--- config.mk ---
export PLATFORM = ihp-sg13g2
export DESIGN_NAME = mem_req_arbiter
export DESIGN_NICKNAME = d
export VERILOG_FILES = /design/src/rtl/mem_req_arbiter.sv
export SDC_FILE = /design/constraint.sdc
export NUM_CORES = 1
export LEC_CHECK = 0
export BUFFER_PORTS_ARGS = -buffer_cell sg13g2_buf_2
export CAP_MARGIN = 15
export CELL_PAD_IN_SITES_DETAIL_PLACEMENT = 1
export CELL_PAD_IN_SITES_GLOBAL_PLACEMENT = 2
export CORE_MARGIN = 20
export CORE_UTILIZATION = 15
export DETAILED_ROUTE_END_ITERATION = 12
export PLACE_DENSITY_LB_ADDON = 0.1
export SETUP_SLACK_MARGIN = 0.4
export SYNTH_ARGS = -nofsm -noshare
export SYNTH_HDL_FRONTEND = slang
export SYNTH_SLANG_ARGS = --single-unit
--- constraint.sdc ---
create_clock -name clk -period 1.3 [get_ports clk]
set_clock_uncertainty 0.2 [all_clocks]
set_input_delay 0.195 -clock clk [delete_from_list [all_inputs] [get_ports clk]]
set_output_delay 0.195 -clock clk [all_outputs]
set_load 0.05 [all_outputs]
--- src/rtl/mem_req_arbiter.sv ---
// Shares one SRAM-like memory port between the CPU inst and data ports, holds a
// granted request until accepted, and steers in-order responses via an owner FIFO.
//
// state     | meaning
// ST_IDLE   | combinational grant, data favoured unless inst streak limit reached
// ST_HOLD_I | inst granted but not yet accepted, grant pinned to inst
// ST_HOLD_D | data granted but not yet accepted, grant pinned to data
module mem_req_arbiter #(
   parameter int OUTSTANDING = 4,
   parameter int MAX_STREAK  = 4
) (
   input  logic        clk,
   input  logic        rst,
   input  logic        inst_req,
   input  logic        inst_wr,
   input  logic [1:0]  inst_size,
   input  logic [31:0] inst_addr,
   input  logic [31:0] inst_wdata,
   input  logic        inst_uncached,
   output logic        inst_addr_ok,
   output logic        inst_data_ok,
   output logic [31:0] inst_rdata,
   input  logic        data_req,
   input  logic        data_wr,
   input  logic [1:0]  data_size,
   input  logic [31:0] data_addr,
   input  logic [31:0] data_wdata,
   input  logic        data_uncached,
   output logic        data_addr_ok,
   output logic        data_data_ok,
   output logic [31:0] data_rdata,
   output logic        mem_req,
   output logic        mem_wr,
   output logic [1:0]  mem_size,
   output logic [31:0] mem_addr,
   output logic [31:0] mem_wdata,
   output logic        mem_uncached,
   input  logic        mem_addr_ok,
   input  logic        mem_data_ok,
   input  logic [31:0] mem_rdata,
   output logic        err_unexpected
);

   localparam int PW = $clog2(OUTSTANDING);
   localparam int SW = $clog2(MAX_STREAK + 1);
   localparam logic [PW:0]   FULL_CNT   = OUTSTANDING[PW:0];
   localparam logic [SW-1:0] STREAK_MAX = MAX_STREAK[SW-1:0];

   typedef enum logic [1:0] {ST_IDLE, ST_HOLD_I, ST_HOLD_D} state_t;

   state_t                 state_q, state_d;
   logic [PW-1:0]          wr_ptr_q, wr_ptr_d, rd_ptr_q, rd_ptr_d;
   logic [PW:0]            count_q, count_d;
   logic [OUTSTANDING-1:0] owner_q, owner_d;
   logic [SW-1:0]          streak_q, streak_d;
   logic                   err_q, err_d;

   logic gnt_vld, gnt_data, fifo_full, accept, pop, head_data;

   assign fifo_full = (count_q == FULL_CNT);

   always_comb begin
      gnt_vld  = 1'b0;
      gnt_data = 1'b0;
      case (state_q)
         ST_HOLD_I: gnt_vld = inst_req;
         ST_HOLD_D: begin
            gnt_vld  = data_req;
            gnt_data = 1'b1;
         end
         default: begin
            if (!fifo_full) begin
               if (streak_q == STREAK_MAX && inst_req) begin
                  gnt_vld = 1'b1;
               end else if (data_req) begin
                  gnt_vld  = 1'b1;
                  gnt_data = 1'b1;
               end else if (inst_req) begin
                  gnt_vld = 1'b1;
               end
            end
         end
      endcase
   end

   assign mem_req      = gnt_vld & ~fifo_full & ~rst;
   assign accept       = mem_req & mem_addr_ok;
   assign mem_wr       = gnt_data ? data_wr       : inst_wr;
   assign mem_size     = gnt_data ? data_size     : inst_size;
   assign mem_addr     = gnt_data ? data_addr     : inst_addr;
   assign mem_wdata    = gnt_data ? data_wdata    : inst_wdata;
   assign mem_uncached = gnt_data ? data_uncached : inst_uncached;
   assign inst_addr_ok = accept & ~gnt_data;
   assign data_addr_ok = accept & gnt_data;

   // A response with nothing outstanding is flagged but never steered to a port.
   assign pop          = mem_data_ok & (count_q != '0) & ~rst;
   assign head_data    = owner_q[rd_ptr_q];
   assign inst_data_ok = pop & ~head_data;
   assign data_data_ok = pop & head_data;
   assign inst_rdata   = mem_rdata;
   assign data_rdata   = mem_rdata;
   assign err_unexpected = err_q;

   always_comb begin
      state_d  = state_q;
      wr_ptr_d = wr_ptr_q;
      rd_ptr_d = rd_ptr_q;
      count_d  = count_q;
      owner_d  = owner_q;
      streak_d = streak_q;
      err_d    = err_q | (mem_data_ok & (count_q == '0));

      case (state_q)
         ST_IDLE: begin
            if (mem_req && !mem_addr_ok) begin
               state_d = gnt_data ? ST_HOLD_D : ST_HOLD_I;
            end
         end
         default: begin
            if (!gnt_vld || mem_addr_ok) begin
               state_d = ST_IDLE;
            end
         end
      endcase

      if (accept) begin
         owner_d[wr_ptr_q] = gnt_data;
         wr_ptr_d          = wr_ptr_q + 1'b1;
      end
      if (pop) begin
         rd_ptr_d = rd_ptr_q + 1'b1;
      end
      case ({accept, pop})
         2'b10:   count_d = count_q + 1'b1;
         2'b01:   count_d = count_q - 1'b1;
         default: count_d = count_q;
      endcase

      if (!inst_req || (accept && !gnt_data)) begin
         streak_d = '0;
      end else if (accept && gnt_data && streak_q != STREAK_MAX) begin
         streak_d = streak_q + 1'b1;
      end
   end

   always_ff @(posedge clk or posedge rst) begin
      if (rst) begin
         state_q  <= ST_IDLE;
         wr_ptr_q <= '0;
         rd_ptr_q <= '0;
         count_q  <= '0;
         owner_q  <= '0;
         streak_q <= '0;
         err_q    <= 1'b0;
      end else begin
         state_q  <= state_d;
         wr_ptr_q <= wr_ptr_d;
         rd_ptr_q <= rd_ptr_d;
         count_q  <= count_d;
         owner_q  <= owner_d;
         streak_q <= streak_d;
         err_q    <= err_d;
      end
   end

endmodule

--- ihp-sg13g2_excerpts/config.mk ---
# From ihp-sg13g2/config.mk (excerpt)
# The design's config.mk overrides what is set with ?=.
export DONT_USE_CELLS += \
sg13g2_lgcp_1 \
sg13g2_sighold \
sg13g2_slgcp_1 \
sg13g2_dfrbp_2
export IO_PLACER_V ?= Metal2
export IO_PLACER_H ?= Metal3
export MIN_ROUTING_LAYER    ?= Metal2
export MAX_ROUTING_LAYER    ?= Metal5
--- ihp-sg13g2_excerpts/tech.lef ---
# From ihp-sg13g2/lef/sg13g2_tech.lef (excerpt)
LAYER Metal1
  TYPE ROUTING ;
  DIRECTION HORIZONTAL ;
  PITCH 0.42 ;
  WIDTH 0.16 ;
END Metal1
LAYER Metal2
  TYPE ROUTING ;
  DIRECTION VERTICAL ;
  PITCH 0.48 ;
  WIDTH 0.20 ;
END Metal2
LAYER Metal3
  TYPE ROUTING ;
  DIRECTION HORIZONTAL ;
  PITCH 0.42 ;
  WIDTH 0.20 ;
END Metal3
LAYER Metal4
  TYPE ROUTING ;
  DIRECTION VERTICAL ;
  PITCH 0.48 ;
  WIDTH 0.20 ;
END Metal4
LAYER Metal5
  TYPE ROUTING ;
  DIRECTION HORIZONTAL ;
  PITCH 0.42 ;
  WIDTH 0.20 ;
END Metal5
# From ihp-sg13g2/lef/sg13g2_stdcell.lef (excerpt)
SITE CoreSite
  CLASS CORE ;
  SIZE 0.48 BY 3.78 ;
END CoreSite
--- ihp-sg13g2_excerpts/setRC.tcl ---
# From ihp-sg13g2/setRC.tcl (excerpt)
# kohm/um and pF/um, for estimates until the routed wires are extracted.
set_layer_rc -layer Metal2 -resistance 2.53519E-03 -capacitance 1.69121E-04
set_layer_rc -layer Metal3 -resistance 1.54329E-03 -capacitance 1.82832E-04
set_layer_rc -layer Metal4 -resistance 6.31424E-04 -capacitance 1.66454E-04
set_layer_rc -layer Metal5 -resistance 6.84051E-04 -capacitance 8.57431E-05
set_wire_rc -signal -resistance 2.07259E-03 -capacitance 1.73072E-04
set_wire_rc -clock -resistance 2.48603E-03 -capacitance 1.44812E-04
--- ihp-sg13g2_excerpts/cells.lib ---
/* Excerpt of the cell library that the flow read, with its values unchanged. It holds, for a
   selection of cell families, the type with the most total area after synthesis of the first run.
   Some cells of the worst setup path after layout of the first run are included. Some of that
   path's arcs have their delay table, with only the index points near the path's slews and loads.
   Where several tables fit an arc's edges, the slowest sets its delay; tables that set no delay on
   this path are left out. Further tables are examples, with their first few index points only.
   Other cells, attributes and tables are omitted. */
/* ihp-sg13g2/lib/sg13g2_stdcell_typ_1p20V_25C.lib */
library (sg13g2_stdcell_typ_1p20V_25C) {
  delay_model : table_lookup;
  capacitive_load_unit (1,pf);
  leakage_power_unit : "1pW";
  time_unit : "1ns";
  voltage_unit : "1V";
  nom_temperature : 25;
  nom_voltage : 1.2;
  operating_conditions (sg13g2_stdcell_typ_1p20V_25C) {
    process : 1;
    temperature : 25;
    voltage : 1.2;
  }
  power_lut_template (POWER_7x7ds1) {
    variable_1 : input_transition_time;
    variable_2 : total_output_net_capacitance;
  }
  lu_table_template (TIMING_DELAY_7x7ds1) {
    variable_1 : input_net_transition;
    variable_2 : total_output_net_capacitance;
  }
  cell (sg13g2_a221oi_1) {
    area : 14.5152;
    pin (Y) {
      direction : "output";
      function : "!((A1*A2)+(B1*B2)+C1)";
      timing () {
        related_pin : "B1";
        timing_sense : negative_unate;
        timing_type : combinational;
        when : "(A1 * !A2 * B2 * !C1)";
        cell_fall (TIMING_DELAY_7x7ds1) {
          index_1 ("0.0186, 0.0966");
          index_2 ("0.001, 0.0234, 0.039");
          values ( \
            "0.0456987, 0.140543, 0.204977", \
            "0.0772352, 0.182867, 0.247744" \
          );
        }
      }
    }
    pin (A1) {
      direction : "input";
      capacitance : 0.00296655;
    }
    pin (A2) {
      direction : "input";
      capacitance : 0.00300247;
    }
    pin (B1) {
      direction : "input";
      capacitance : 0.00292453;
    }
    pin (B2) {
      direction : "input";
      capacitance : 0.00302059;
    }
    pin (C1) {
      direction : "input";
      capacitance : 0.0028559;
    }
  }
  cell (sg13g2_buf_1) {
    area : 7.2576;
    cell_leakage_power : 110.317;
    pin (X) {
      direction : "output";
      function : "A";
    }
    pin (A) {
      direction : "input";
      capacitance : 0.00226339;
    }
  }
  cell (sg13g2_buf_4) {
    area : 14.5152;
    pin (X) {
      direction : "output";
      function : "A";
      timing () {
        related_pin : "A";
        timing_sense : positive_unate;
        timing_type : combinational;
        cell_rise (TIMING_DELAY_7x7ds1) {
          index_1 ("0.0186, 0.0966");
          index_2 ("0.001, 0.0936, 0.156");
          values ( \
            "0.0708627, 0.146472, 0.190494", \
            "0.112562, 0.189354, 0.233147" \
          );
        }
      }
    }
    pin (A) {
      direction : "input";
      capacitance : 0.00370215;
    }
  }
  cell (sg13g2_dfrbpq_1) {
    area : 48.9888;
    cell_leakage_power : 510.516;
    pin (Q) {
      direction : "output";
      function : "IQ";
      timing () {
        related_pin : "CLK";
        timing_sense : non_unate;
        timing_type : rising_edge;
        cell_rise (TIMING_DELAY_7x7ds1) {
          index_1 ("0.0186, 0.0966");
          index_2 ("0.001, 0.0234, 0.039");
          values ( \
            "0.156312, 0.221556, 0.264872", \
            "0.193883, 0.259702, 0.303134" \
          );
        }
      }
    }
    pin (CLK) {
      direction : "input";
      capacitance : 0.00276968;
    }
    pin (D) {
      direction : "input";
      capacitance : 0.00141962;
    }
    pin (RESET_B) {
      direction : "input";
      capacitance : 0.00508666;
    }
    ff (IQ,IQN) {
      clear : "RESET_B'";
      clocked_on : "CLK";
      next_state : "D";
    }
  }
  cell (sg13g2_mux2_1) {
    area : 18.144;
    cell_leakage_power : 246.339;
    pin (X) {
      direction : "output";
      function : "(!S*A0)+(S*A1)";
      internal_power () {
        related_pin : "S";
        rise_power (POWER_7x7ds1) {
          index_1 ("0.0186, 0.0966, 0.174");
          index_2 ("0.001, 0.0234");
          values ( \
            "0.00907677, 0.00945737", \
            "0.00898543, 0.00934673", \
            "0.00895423, 0.00924473" \
          );
        }
      }
    }
    pin (A0) {
      direction : "input";
      capacitance : 0.00278055;
    }
    pin (A1) {
      direction : "input";
      capacitance : 0.00288461;
    }
    pin (S) {
      direction : "input";
      capacitance : 0.00505031;
    }
  }
  cell (sg13g2_nand3_1) {
    area : 9.072;
    cell_leakage_power : 87.1848;
    pin (Y) {
      direction : "output";
      function : "!(A*B*C)";
    }
    pin (A) {
      direction : "input";
      capacitance : 0.00287977;
    }
    pin (B) {
      direction : "input";
      capacitance : 0.00300949;
    }
    pin (C) {
      direction : "input";
      capacitance : 0.00297917;
    }
  }
  cell (sg13g2_nor2b_2) {
    area : 12.7008;
    pin (Y) {
      direction : "output";
      function : "!(A+!B_N)";
      timing () {
        related_pin : "B_N";
        timing_sense : positive_unate;
        timing_type : combinational;
        cell_rise (TIMING_DELAY_7x7ds1) {
          index_1 ("0.0186, 0.0966, 0.174");
          index_2 ("0.001, 0.0468");
          values ( \
            "0.0785573, 0.213982", \
            "0.116584, 0.252127", \
            "0.14183, 0.278166" \
          );
        }
      }
    }
    pin (A) {
      direction : "input";
      capacitance : 0.00567165;
    }
    pin (B_N) {
      direction : "input";
      capacitance : 0.00268047;
    }
  }
  cell (sg13g2_or3_2) {
    area : 14.5152;
    pin (X) {
      direction : "output";
      function : "(A+B+C)";
      timing () {
        related_pin : "A";
        timing_sense : positive_unate;
        timing_type : combinational;
        cell_fall (TIMING_DELAY_7x7ds1) {
          index_1 ("0.0186, 0.0966, 0.174, 0.3294");
          index_2 ("0.001, 0.0468, 0.078");
          values ( \
            "0.167108, 0.257825, 0.298744", \
            "0.194383, 0.285691, 0.326609", \
            "0.214708, 0.30635, 0.347315", \
            "0.246853, 0.341083, 0.382763" \
          );
        }
      }
    }
    pin (A) {
      direction : "input";
      capacitance : 0.00258569;
    }
    pin (B) {
      direction : "input";
      capacitance : 0.00252154;
    }
    pin (C) {
      direction : "input";
      capacitance : 0.00239671;
    }
  }
}
Word-level counts from Yosys, hierarchy flattened
Cells that the tools add are included.

Register bits: 17. Input port bits: 174. Logic and storage cells: 83.

Add/subtract/negate cells: 5. Order comparisons: 3. Equal/unequal tests: 8. Muxes and demuxes: 26. Bitwise logic cells: 15. Reduce and logical (&&, ||, !) cells: 19.

Operators by type and width (number): 32-bit two-way mux (2); 1-bit two-way mux (11); 1-bit bitwise AND (10); 2-bit two-way mux (5); 3-bit by 1-bit adder with 3-bit output, second input constant (2); 3-bit equality test, second input constant (2); 1-bit logical AND (6); 2-bit by 3-bit < comparator with 1-bit output, second input constant (2); 3-bit two-way mux (2); 3-bit one-hot mux with 2 select lines (1); 2-bit nonzero test (3); 2-bit by 1-bit adder with 2-bit output, second input constant (2); 4-bit bitwise mux (1); 2-bit by 1-bit equality test with 1-bit output, second input constant (2); 2-bit equality test, second input constant (2); 1-bit zero test (4); 1-bit inverter (4); 1-bit one-hot mux with 2 select lines (2); 3-bit zero test (1); 3-bit inequality test, second input constant (1); 3-bit nonzero test (1); 3-bit by 1-bit subtractor with 3-bit output, second input constant (1); 1-bit binary-select mux with 2-bit select (1); 1-bit demux with 2-bit select (1); other kinds (6) (7).

Logic depth before layout (Yosys ltp)
Gate-level depths: netlist of the first run.

Depth after elaboration: 12. Mapped depth: 8. Mapped depth without buffers: 5.

Worst setup path after synthesis of the first run
Ideal clock, no wire load.

Kind: input to output. From: in rst. To: out inst_data_ok. Arrival: 1239 ps. Required time: 905 ps. Setup slack: -334 ps. Cell stages on the path: 3. Cells stage by stage: inv_1 -> nand2_1 -> nor3_1.

Word-level cells in the longest chain between the ends: 3.

RTL lines: start: declaration (line 13) `input logic rst,`; 1-bit inverter (line 97) `assign pop = mem_data_ok & (count_q != '0) & ~rst;`; 1-bit bitwise AND (line 97); 1-bit bitwise AND (line 99) `assign inst_data_ok = pop & ~head_data;`; end: declaration (line 21) `output logic inst_data_ok,`.

Every way passes these cells.

Final worst setup path of the first run
From: reg streak_q[2]. To: out mem_uncached.

Word-level cells in the longest chain between the ends: 6.

RTL lines: start: declaration (line 55) `logic [SW-1:0] streak_q, streak_d;`; start signal: assignment (line 162) `streak_q <= streak_d;`; 3-bit equality test (line 73) `if (streak_q == STREAK_MAX && inst_req) begin`; 1-bit logical AND (line 73); 1-bit two-way mux (line 73); 1-bit two-way mux (line 72) `if (!fifo_full) begin`; 1-bit one-hot mux with 2 select lines (line 65) `case (state_q)`; 1-bit two-way mux (line 92) `assign mem_uncached = gnt_data ? data_uncached : inst_uncached;`; end: declaration (line 37) `output logic mem_uncached,`.

Every way passes these cells.

The excerpt's cells in the synthesized netlist of the first run
Instances and area: mux2_1 (number 70, area of all instances 1270.1 um2); dfrbpq_1 (number 17, area of all instances 832.8 um2); buf_1 (number 65, area of all instances 471.7 um2); nand3_1 (number 11, area of all instances 99.8 um2); a221oi_1 (number 6, area of all instances 87.1 um2); nor2b_2 (number 2, area of all instances 25.4 um2); buf_4 (number 1, area of all instances 14.5 um2); other types (26) (number 78, area of all instances 1048.7 um2); all cells (number 250, area of all instances 3850.1 um2).

Cell delays on the worst setup path of the routed design of the first run
With extracted wires. A load is pins plus wire; the timer also models wire resistance, so a delay can differ from the table's value at that load.

Kind: register to output. Clock arrival at the launching flip-flop: 0.1401 ns.

Arcs: dfrbpq_1 (pins CLK -> Q, transitions rise -> rise, input wire delay 0.0000 ns, input slew 0.0273 ns, fanout 2, output load 0.0057 pF, arc delay 0.1742 ns); nor2b_2 (pins B_N -> Y, transitions rise -> rise, input wire delay 0.0000 ns, input slew 0.0339 ns, fanout 3, output load 0.0175 pF, arc delay 0.1347 ns); a221oi_1 (pins B1 -> Y, transitions rise -> fall, input wire delay 0.0004 ns, input slew 0.0886 ns, fanout 2, output load 0.0078 pF, arc delay 0.1059 ns); or3_2 (pins A -> X, transitions fall -> fall, input wire delay 0.0000 ns, input slew 0.0993 ns, fanout 5, output load 0.0398 pF, arc delay 0.2720 ns); buf_4 (pins A -> X, transitions fall -> fall, input wire delay 0.0006 ns, input slew 0.1026 ns, fanout 3, output load 0.0289 pF, arc delay 0.1213 ns); buf_8 (pins A -> X, transitions fall -> fall, input wire delay 0.0005 ns, input slew 0.0378 ns, fanout 5, output load 0.0330 pF, arc delay 0.0834 ns); mux2_2 (pins S -> X, transitions fall -> rise, input wire delay 0.0004 ns, input slew 0.0277 ns, fanout 1, output load 0.0071 pF, arc delay 0.1417 ns); buf_4 (pins A -> X, transitions rise -> rise, input wire delay 0.0001 ns, input slew 0.0360 ns, fanout 1, output load 0.0544 pF, arc delay 0.1235 ns).

Arrival: 1.2995 ns. Required time: 0.9050 ns. Setup slack: -0.3945 ns.

==> summary.txt, run 1 <==
Well tap count -> 0
Net count of the mapped netlist -> 424
Number of standard cells after synthesis -> 250
Post-layout instance area -> 7520 um^2
MaxCap Viol Count -> 0
Lkg Pwr -> 1120 nW
Type of element launching the critical path -> flip-flop
Setup slack after layout -> -0.395 ns
Synthesis Warnings -> 1
Number of standard cells in the layout, taps in and fillers out -> 490
Number of design-rule violations left by the first detailed-router iteration -> 82
Via count -> 2463
Setup repair after global routing missed its margin -> true
Launch point of the worst path -> streak_q[2]
Cell count after placement -> 447
Type of destination of the critical path -> output port
Per-instance average area after synthesis -> 15.4 um^2
Number of antenna violations at the first check in global routing -> 0
Actual slew at the worst max-slew pin -> 0.241 ns
Number of antenna repair diodes -> 0
Min-Delay Startpoint -> mem_data_ok
Die area -> 40100 um^2
Final hold slack -> 0.0601 ns
Global-route usage over all layers -> 5.35%
CTS HTree Levels -> 2
Critical-path maximum fanout -> 5
Clk buf depth -> 2
First-pass GRT wire length -> 23100 um
Top library cells by usage in the layout, fill and taps aside -> sg13g2_buf_2, sg13g2_buf_8, sg13g2_mux2_2
Core box area -> 24800 um^2
FMAX -> 590 MHz
Total global routing overflow -> 0
Count of unresolved DRC violations after routing -> 0
Clock insertion delay at the later pin of the skew report -> 0.14 ns
Synth area leader -> sg13g2_mux2_1
CP Class -> flip-flop to output port
Die height -> 200 um
Count of input and output buffers -> 215
Largest net degree at the start of global routing -> 9
Sequential area share after synthesis -> 21.6%
Number of iterations in the first detailed-routing pass -> 4
Sum of Metal3 wire segment lengths after detailed routing -> 7280 um
Via count of the first global-routing pass -> 2830
Final worst path period share -> 130%
Number of distinct library cell variants in the gate-level netlist after synthesis -> 33
Synthesis-to-finish area growth -> 95.3%
Sink Count -> 17
Number of failing hold endpoints at the final stage -> 0
Crit path DAT -> 1.30 ns
Net count reported at finish -> 663
Worst min-delay path category -> primary input to flip-flop
Wl on Metal2 -> 9010 um
Ratio of cells with drive above 1 in the final layout -> 72.9%
Die width -> 200 um
Most common cell after layout, fill and taps aside -> sg13g2_buf_2
Gp weighted congestion -> 0.614
DRT Wirelength -> 16400 um
Final critical path time including I/O delays and setup -> 1.69 ns
Critical register-to-register path startpoint -> count_q[0]
Antenna-violating nets left -> 0
Top FF cell, synth -> sg13g2_dfrbpq_1
Clock-pin transition on the worst setup and hold timing paths -> 0.03 ns
Post-Place Cell Area -> 5800 um^2
Fraction of post-synthesis cell area in the top cell type by area -> 33.0%
Required time at the worst-slack endpoint -> 0.90 ns
Clock tree from TritonCTS -> built
Violated checks -> setup timing
Setup-failing EPs final -> 85
Final Max Tran Viols -> 0
Routed WL per cell -> 33.5 um
Run status -> complete, but fails checks
Starting density of the core -> 15.5%
Total half-perimeter wirelength after legalization and detailed placement -> 14200 um
Power per cell area -> 531 nW/um^2
Synthesized area -> 3850 um^2
Number of I/O pins -> 312
Register bit total from synthesis -> 17
Number of max-fanout violations in the final report -> 0
Worst max-slew margin expressed relative to the limit -> 90.4%
Metal4 layer wire length in the routed design -> 128 um
Maximum ir drop on the vdd rail -> 6.77 mV
Row count -> 41
CTS root buf -> sg13g2_buf_8
Number of clock buffers inserted by TritonCTS -> 5
Via density per instance -> 5.03
Cell types occupying the most area after synthesis -> sg13g2_mux2_1, sg13g2_dfrbpq_1, sg13g2_buf_1
[worst paths after layout]
kind,to,slack (ns),depth (start not counted)
worst max-delay path,mem_uncached,-0.39,7
worst min-delay path,err_unexpected,0.06,2
worst max register to register,count_q[1],-0.26,10
worst min register to register,err_unexpected,0.08,1
max in group asynchronous,wr_ptr_q[1],0.51,3
min in group asynchronous,state_q[1],0.09,2
[cell type report]
| cell class | count | area, um^2 |
|---|---|---|
| fillers | 1814 | 17300 |
| repair buffers | 308 | 4140 |
| multi-input cells | 148 | 2330 |
| flip-flops and latches | 17 | 844 |
| clock buffers | 5 | 118 |
| inverters | 9 | 63.5 |
| clock inverters | 3 | 16.3 |
[sequential cells by signal, summed over array words and instances (netlist names)]
register,count
count_q,3
err_unexpected,1
owner_q,4
rd_ptr_q,2
state_q,2
streak_q,3
wr_ptr_q,2
[per-layer routing]
| metal | GRT usage, % | up-vias | share of wire, % |
|---|---|---|---|
| Metal1 | - | 1308 | - |
| Metal2 | 13.3 | 1110 | 55 |
| Metal3 | 8.45 | 45 | 44 |
| Metal4 | 0.212 | 0 | 0.78 |
| Metal5 | 0 | - | 0 |
[cell usage after synthesis (2+ instances only)]
master / instances
sg13g2_a21o_1: 2
sg13g2_a21oi_1: 2
sg13g2_a221oi_1: 6
sg13g2_buf_1: 65
sg13g2_buf_16: 5
sg13g2_buf_8: 5
sg13g2_dfrbpq_1: 17
sg13g2_inv_1: 9
sg13g2_mux2_1: 70
sg13g2_mux2_2: 4
sg13g2_nand2_1: 10
sg13g2_nand3_1: 11
sg13g2_nand3b_1: 2
sg13g2_nor2_1: 4
sg13g2_nor2b_1: 5
sg13g2_nor2b_2: 2
sg13g2_nor3_1: 7
sg13g2_nor4_1: 2
sg13g2_o21ai_1: 5
sg13g2_xnor2_1: 3
sg13g2_xor2_1: 2
[logic make-up after synthesis]
| kind of cell | count (synthesis) | synth area share, % |
|---|---|---|
| buf+inv | 85 | 22.9 |
| xor+xnor | 5 | 1.89 |
| flops | 17 | 21.6 |
| simple gates | 52 | 12.7 |
| compound gates | 16 | 4.85 |
| mux | 75 | 36.1 |
[report_power, final]
| part | switching (mW) | internal (mW) |
|---|---|---|
| sequential | 0.0815 | 0.943 |
| clock | 0.168 | 0.290 |
| combinational | 1.10 | 1.41 |
[metrics by stage]
| step | setup TNS [ns] | util (%) | power, mW | setup WS (ns) |
|---|---|---|---|---|
| global route | -37.55 | 30.4 | 4.18 | -0.488 |
| CTS | -31.11 | 29.1 | 3.90 | -0.424 |
| global placement | -28.97 | 23.4 | 2.92 | -0.407 |
| detailed placement | -30.95 | 23.4 | 2.92 | -0.449 |
| finish | -29.42 | 30.4 | 4.00 | -0.395 |
| floorplan | -10.53 | - | 2.55 | -0.188 |
[repair_timing]
action,in CTS,in global routing
setup buffers,28,7
pin swaps,12,10
gates resized for setup,147,27
hold buffers,0,0
endpoints found under the setup margin,90,90
[critical path, cell delays in order, from the launching register on]
cell and delay (ns):
sg13g2_dfrbpq_1 0.17, sg13g2_nor2b_2 0.13, sg13g2_a221oi_1 0.11, sg13g2_or3_2 0.27, sg13g2_buf_4 0.12, sg13g2_buf_8 0.08
sg13g2_mux2_2 0.14, sg13g2_buf_4 0.12
Power figures use the tool's default switching activity.
==> inputs of run 2 (changes only) <==
- CORE_UTILIZATION: 15 -> 18
- clock period: 1.3 -> 2 ns (I/O delays scaled with it)
==> run 2 against run 1 <==
The flow now finishes without violations. Combinational power shrank 41%. Die area shrank 13%. Worst setup slack gained 0.60 ns. Worst hold slack gained 0.021 ns. Wire length shrank 7.8%. Sequential share of layout area grew 0.90 points. First-iteration DRC count shrank 44%. Non-clock buffer count shrank 46. Critical path depth grew 1. Final area shrank 7.4%. Clock power shrank 37%. Critical path type is now primary input to output port. Critical endpoint is now mem_addr[2]. Highest routed layer unchanged.
==> summary.txt, run 2 (synthesized netlist as in run 1, its figures left out) <==
Number of standard cells in the layout, taps in and fillers out -> 444 (was 490)
Top library cells by usage in the layout, fill and taps aside -> sg13g2_buf_2, sg13g2_buf_8, sg13g2_mux2_2 (unchanged)
Count of cell instances traversed by the critical path -> 8 (was 7)
Critical-path maximum fanout -> 8 (was 5)
Number of iterations in the first detailed-routing pass -> 4 (unchanged)
Sum of negative setup slack -> 0 ns (was -29.42 ns)
Clock-pin transition on the worst setup and hold timing paths -> 0.02 ns (was 0.03 ns)
CTS HTree Levels -> 2 (unchanged)
Most common cell after layout, fill and taps aside -> sg13g2_buf_2 (unchanged)
FMAX -> 558 MHz
Largest net degree at the start of global routing -> 9 (unchanged)
Lkg Pwr -> 884 nW (was 1120 nW)
Worst Path Buf+Inv -> 4 (was 3)
Row count -> 37 (was 41)
Worst min-delay path category -> flip-flop to flip-flop (was primary input to flip-flop)
Cell count after placement -> 411 (was 447)
Setup repair after global routing missed its margin -> true (unchanged)
Total power -> 2.46 mW (was 4.00 mW)
Cell with the most instances on the worst path -> sg13g2_buf_8 (was sg13g2_buf_4)
Core box area -> 20400 um^2 (was 24800 um^2)
Type of destination of the critical path -> output port (unchanged)
Worst max-slew margin expressed relative to the limit -> 88.1% (was 90.4%)
Register with the highest flop count -> owner_q (unchanged)
Total global routing overflow -> 0 (unchanged)
Slowest cell on the critical path -> sg13g2_or3_2 (unchanged)
Number of antenna repair diodes -> 0 (unchanged)
Number of antenna violations at the first check in global routing -> 0 (unchanged)
Antenna-violating nets left -> 0 (unchanged)
Hold depth -> 1 (was 2)
Well tap count -> 0 (unchanged)
First-pass GRT wire length -> 20700 um (was 23100 um)
Ratio of cells with drive above 1 in the final layout -> 72.3% (was 72.9%)
Slowest cell delay on critical path -> 0.25 ns (was 0.27 ns)
Die width -> 186 um (was 200 um)
Clock tree from TritonCTS -> built (unchanged)
Count of input and output buffers -> 215 (unchanged)
Type of element launching the critical path -> primary input (was flip-flop)
Gp weighted congestion -> 0.634 (was 0.614)
Via count of the first global-routing pass -> 2520 (was 2830)
CP Class -> primary input to output port (was flip-flop to output port)
Number of design-rule violations left by the first detailed-router iteration -> 46 (was 82)
Setup-failing EPs final -> 0 (was 85)
Sink Count -> 17 (unchanged)
Maximum ir drop on the vdd rail -> 2.70 mV (was 6.77 mV)
Net count reported at finish -> 617 (was 663)
Power per cell area -> 353 nW/um^2 (was 531 nW/um^2)
FF-to-FF path depth -> 8 (was 10)
Clock insertion delay at the later pin of the skew report -> 0.14 ns (about the same)
Final worst path period share -> 89.7%
Global-route usage over all layers -> 5.58% (was 5.35%)
Total half-perimeter wirelength after legalization and detailed placement -> 13000 um (was 14200 um)
DRT Wirelength -> 15100 um (was 16400 um)
Via density per instance -> 5.00 (was 5.03)
Die area -> 34700 um^2 (was 40100 um^2)
Biggest registers after layout -> owner_q: 4 flops, count_q: 3 flops, streak_q: 3 flops (unchanged)
Final Max Tran Viols -> 0 (unchanged)
Final standard cell utilization of the core -> 34.1% (was 30.4%)
Number of failing hold endpoints at the final stage -> 0 (unchanged)
Cells traversed along the worst timing path -> buf_16 -> nor2b_2 -> a221oi_1 -> or3_2 -> buf_8 -> buf_8 -> mux2_2 -> buf_8 (was nor2b_2 -> a221oi_1 -> or3_2 -> buf_4 -> buf_8 -> mux2_2 -> buf_4)
Via count -> 2218 (was 2463)
Clk buf depth -> 2 (unchanged)
Count of unresolved DRC violations after routing -> 0 (unchanged)
Actual slew at the worst max-slew pin -> 0.298 ns (was 0.241 ns)
Final critical path time including I/O delays and setup -> 1.79 ns
Synthesis-to-finish area growth -> 80.8% (was 95.3%)
MaxCap Viol Count -> 0 (unchanged)
Die height -> 186 um (was 200 um)
Max FFs per register -> 4 (unchanged)
CTS root buf -> sg13g2_buf_8 (unchanged)
Number of clock buffers inserted by TritonCTS -> 5 (unchanged)
Number of max-fanout violations in the final report -> 0 (unchanged)
Routed WL per cell -> 34.1 um (was 33.5 um)
Starting density of the core -> 18.9% (was 15.5%)
Required time at the worst-slack endpoint -> 1.50 ns (was 0.90 ns)
CP delay by family, top -> simple AND/OR/NAND/NOR gates (unchanged)
Number of I/O pins -> 312 (unchanged)
Crit path DAT -> 1.29 ns (was 1.30 ns)
Run status -> finished, final reports clean (was complete, but fails checks)
-- run 2: worst paths after layout --
check | start | to | slack [ns]
hold / removal | err_unexpected | err_unexpected | 0.08
setup / recovery | inst_req | mem_addr[2] | 0.21
min in group asynchronous | rst | state_q[0] | 0.21
hold reg to reg | err_unexpected | err_unexpected | 0.08
setup reg to reg | streak_q[2] | streak_q[2] | 0.50
max in group asynchronous | rst | owner_q[1] | 0.93
-- run 2: worst reg2reg max path: stages (launching register included) --
cell and delay, ns:
sg13g2_dfrbpq_2 0.18, sg13g2_nor2b_2 0.09, sg13g2_a221oi_1 0.18, sg13g2_or3_2 0.20, sg13g2_buf_8 0.10, sg13g2_buf_1 0.09
sg13g2_buf_1 0.15, sg13g2_nand4_1 0.13, sg13g2_nand3_1 0.06
-- run 2: repair_timing --
action | CTS | global route
resized for setup | 172 | 5
cloned | 0 | 0
pin swaps | 5 | 6
endpoints found under the setup margin | 71 | 75
hold buffers | 0 | 0
setup buffers | 14 | 11
-- run 2: power by group --
part           total [mW]  switching, mW  internal, mW
Clock               0.289          0.100         0.188
Combinational        1.49          0.658         0.835
Sequential          0.673         0.0623         0.611
Total                2.46          0.820          1.63
-- run 2: routing by layer --
| metal | wire length, um | track usage, % |
|---|---|---|
| Metal2 | 8050 | 13.3 |
| Metal3 | 7040 | 9.28 |
| Metal4 | 63 | 0.144 |
| Metal5 | 0 | 0 |
-- run 2: metrics by stage --
step | setup WS, ns | hold WS (ns) | area [um^2]
after global routing | 0.141 | 0.101 | 6960
after CTS | 0.209 | 0.0840 | 6850
after global placement | 0.0502 | 0.0714 | 5310
final | 0.207 | 0.0807 | 6960
after floorplan | 0.321 | 0.0678 | 3980
after detailed placement | 0.0237 | 0.0771 | 5310
-- run 2: final cells by class --
type | count | area [um^2]
multi-input combinational | 148 | 2280
clock inverter | 3 | 16.3
inverter | 9 | 50.8
clock buffer | 5 | 118
timing repair buffer | 262 | 3650
sequential | 17 | 844
fill | 1472 | 13400
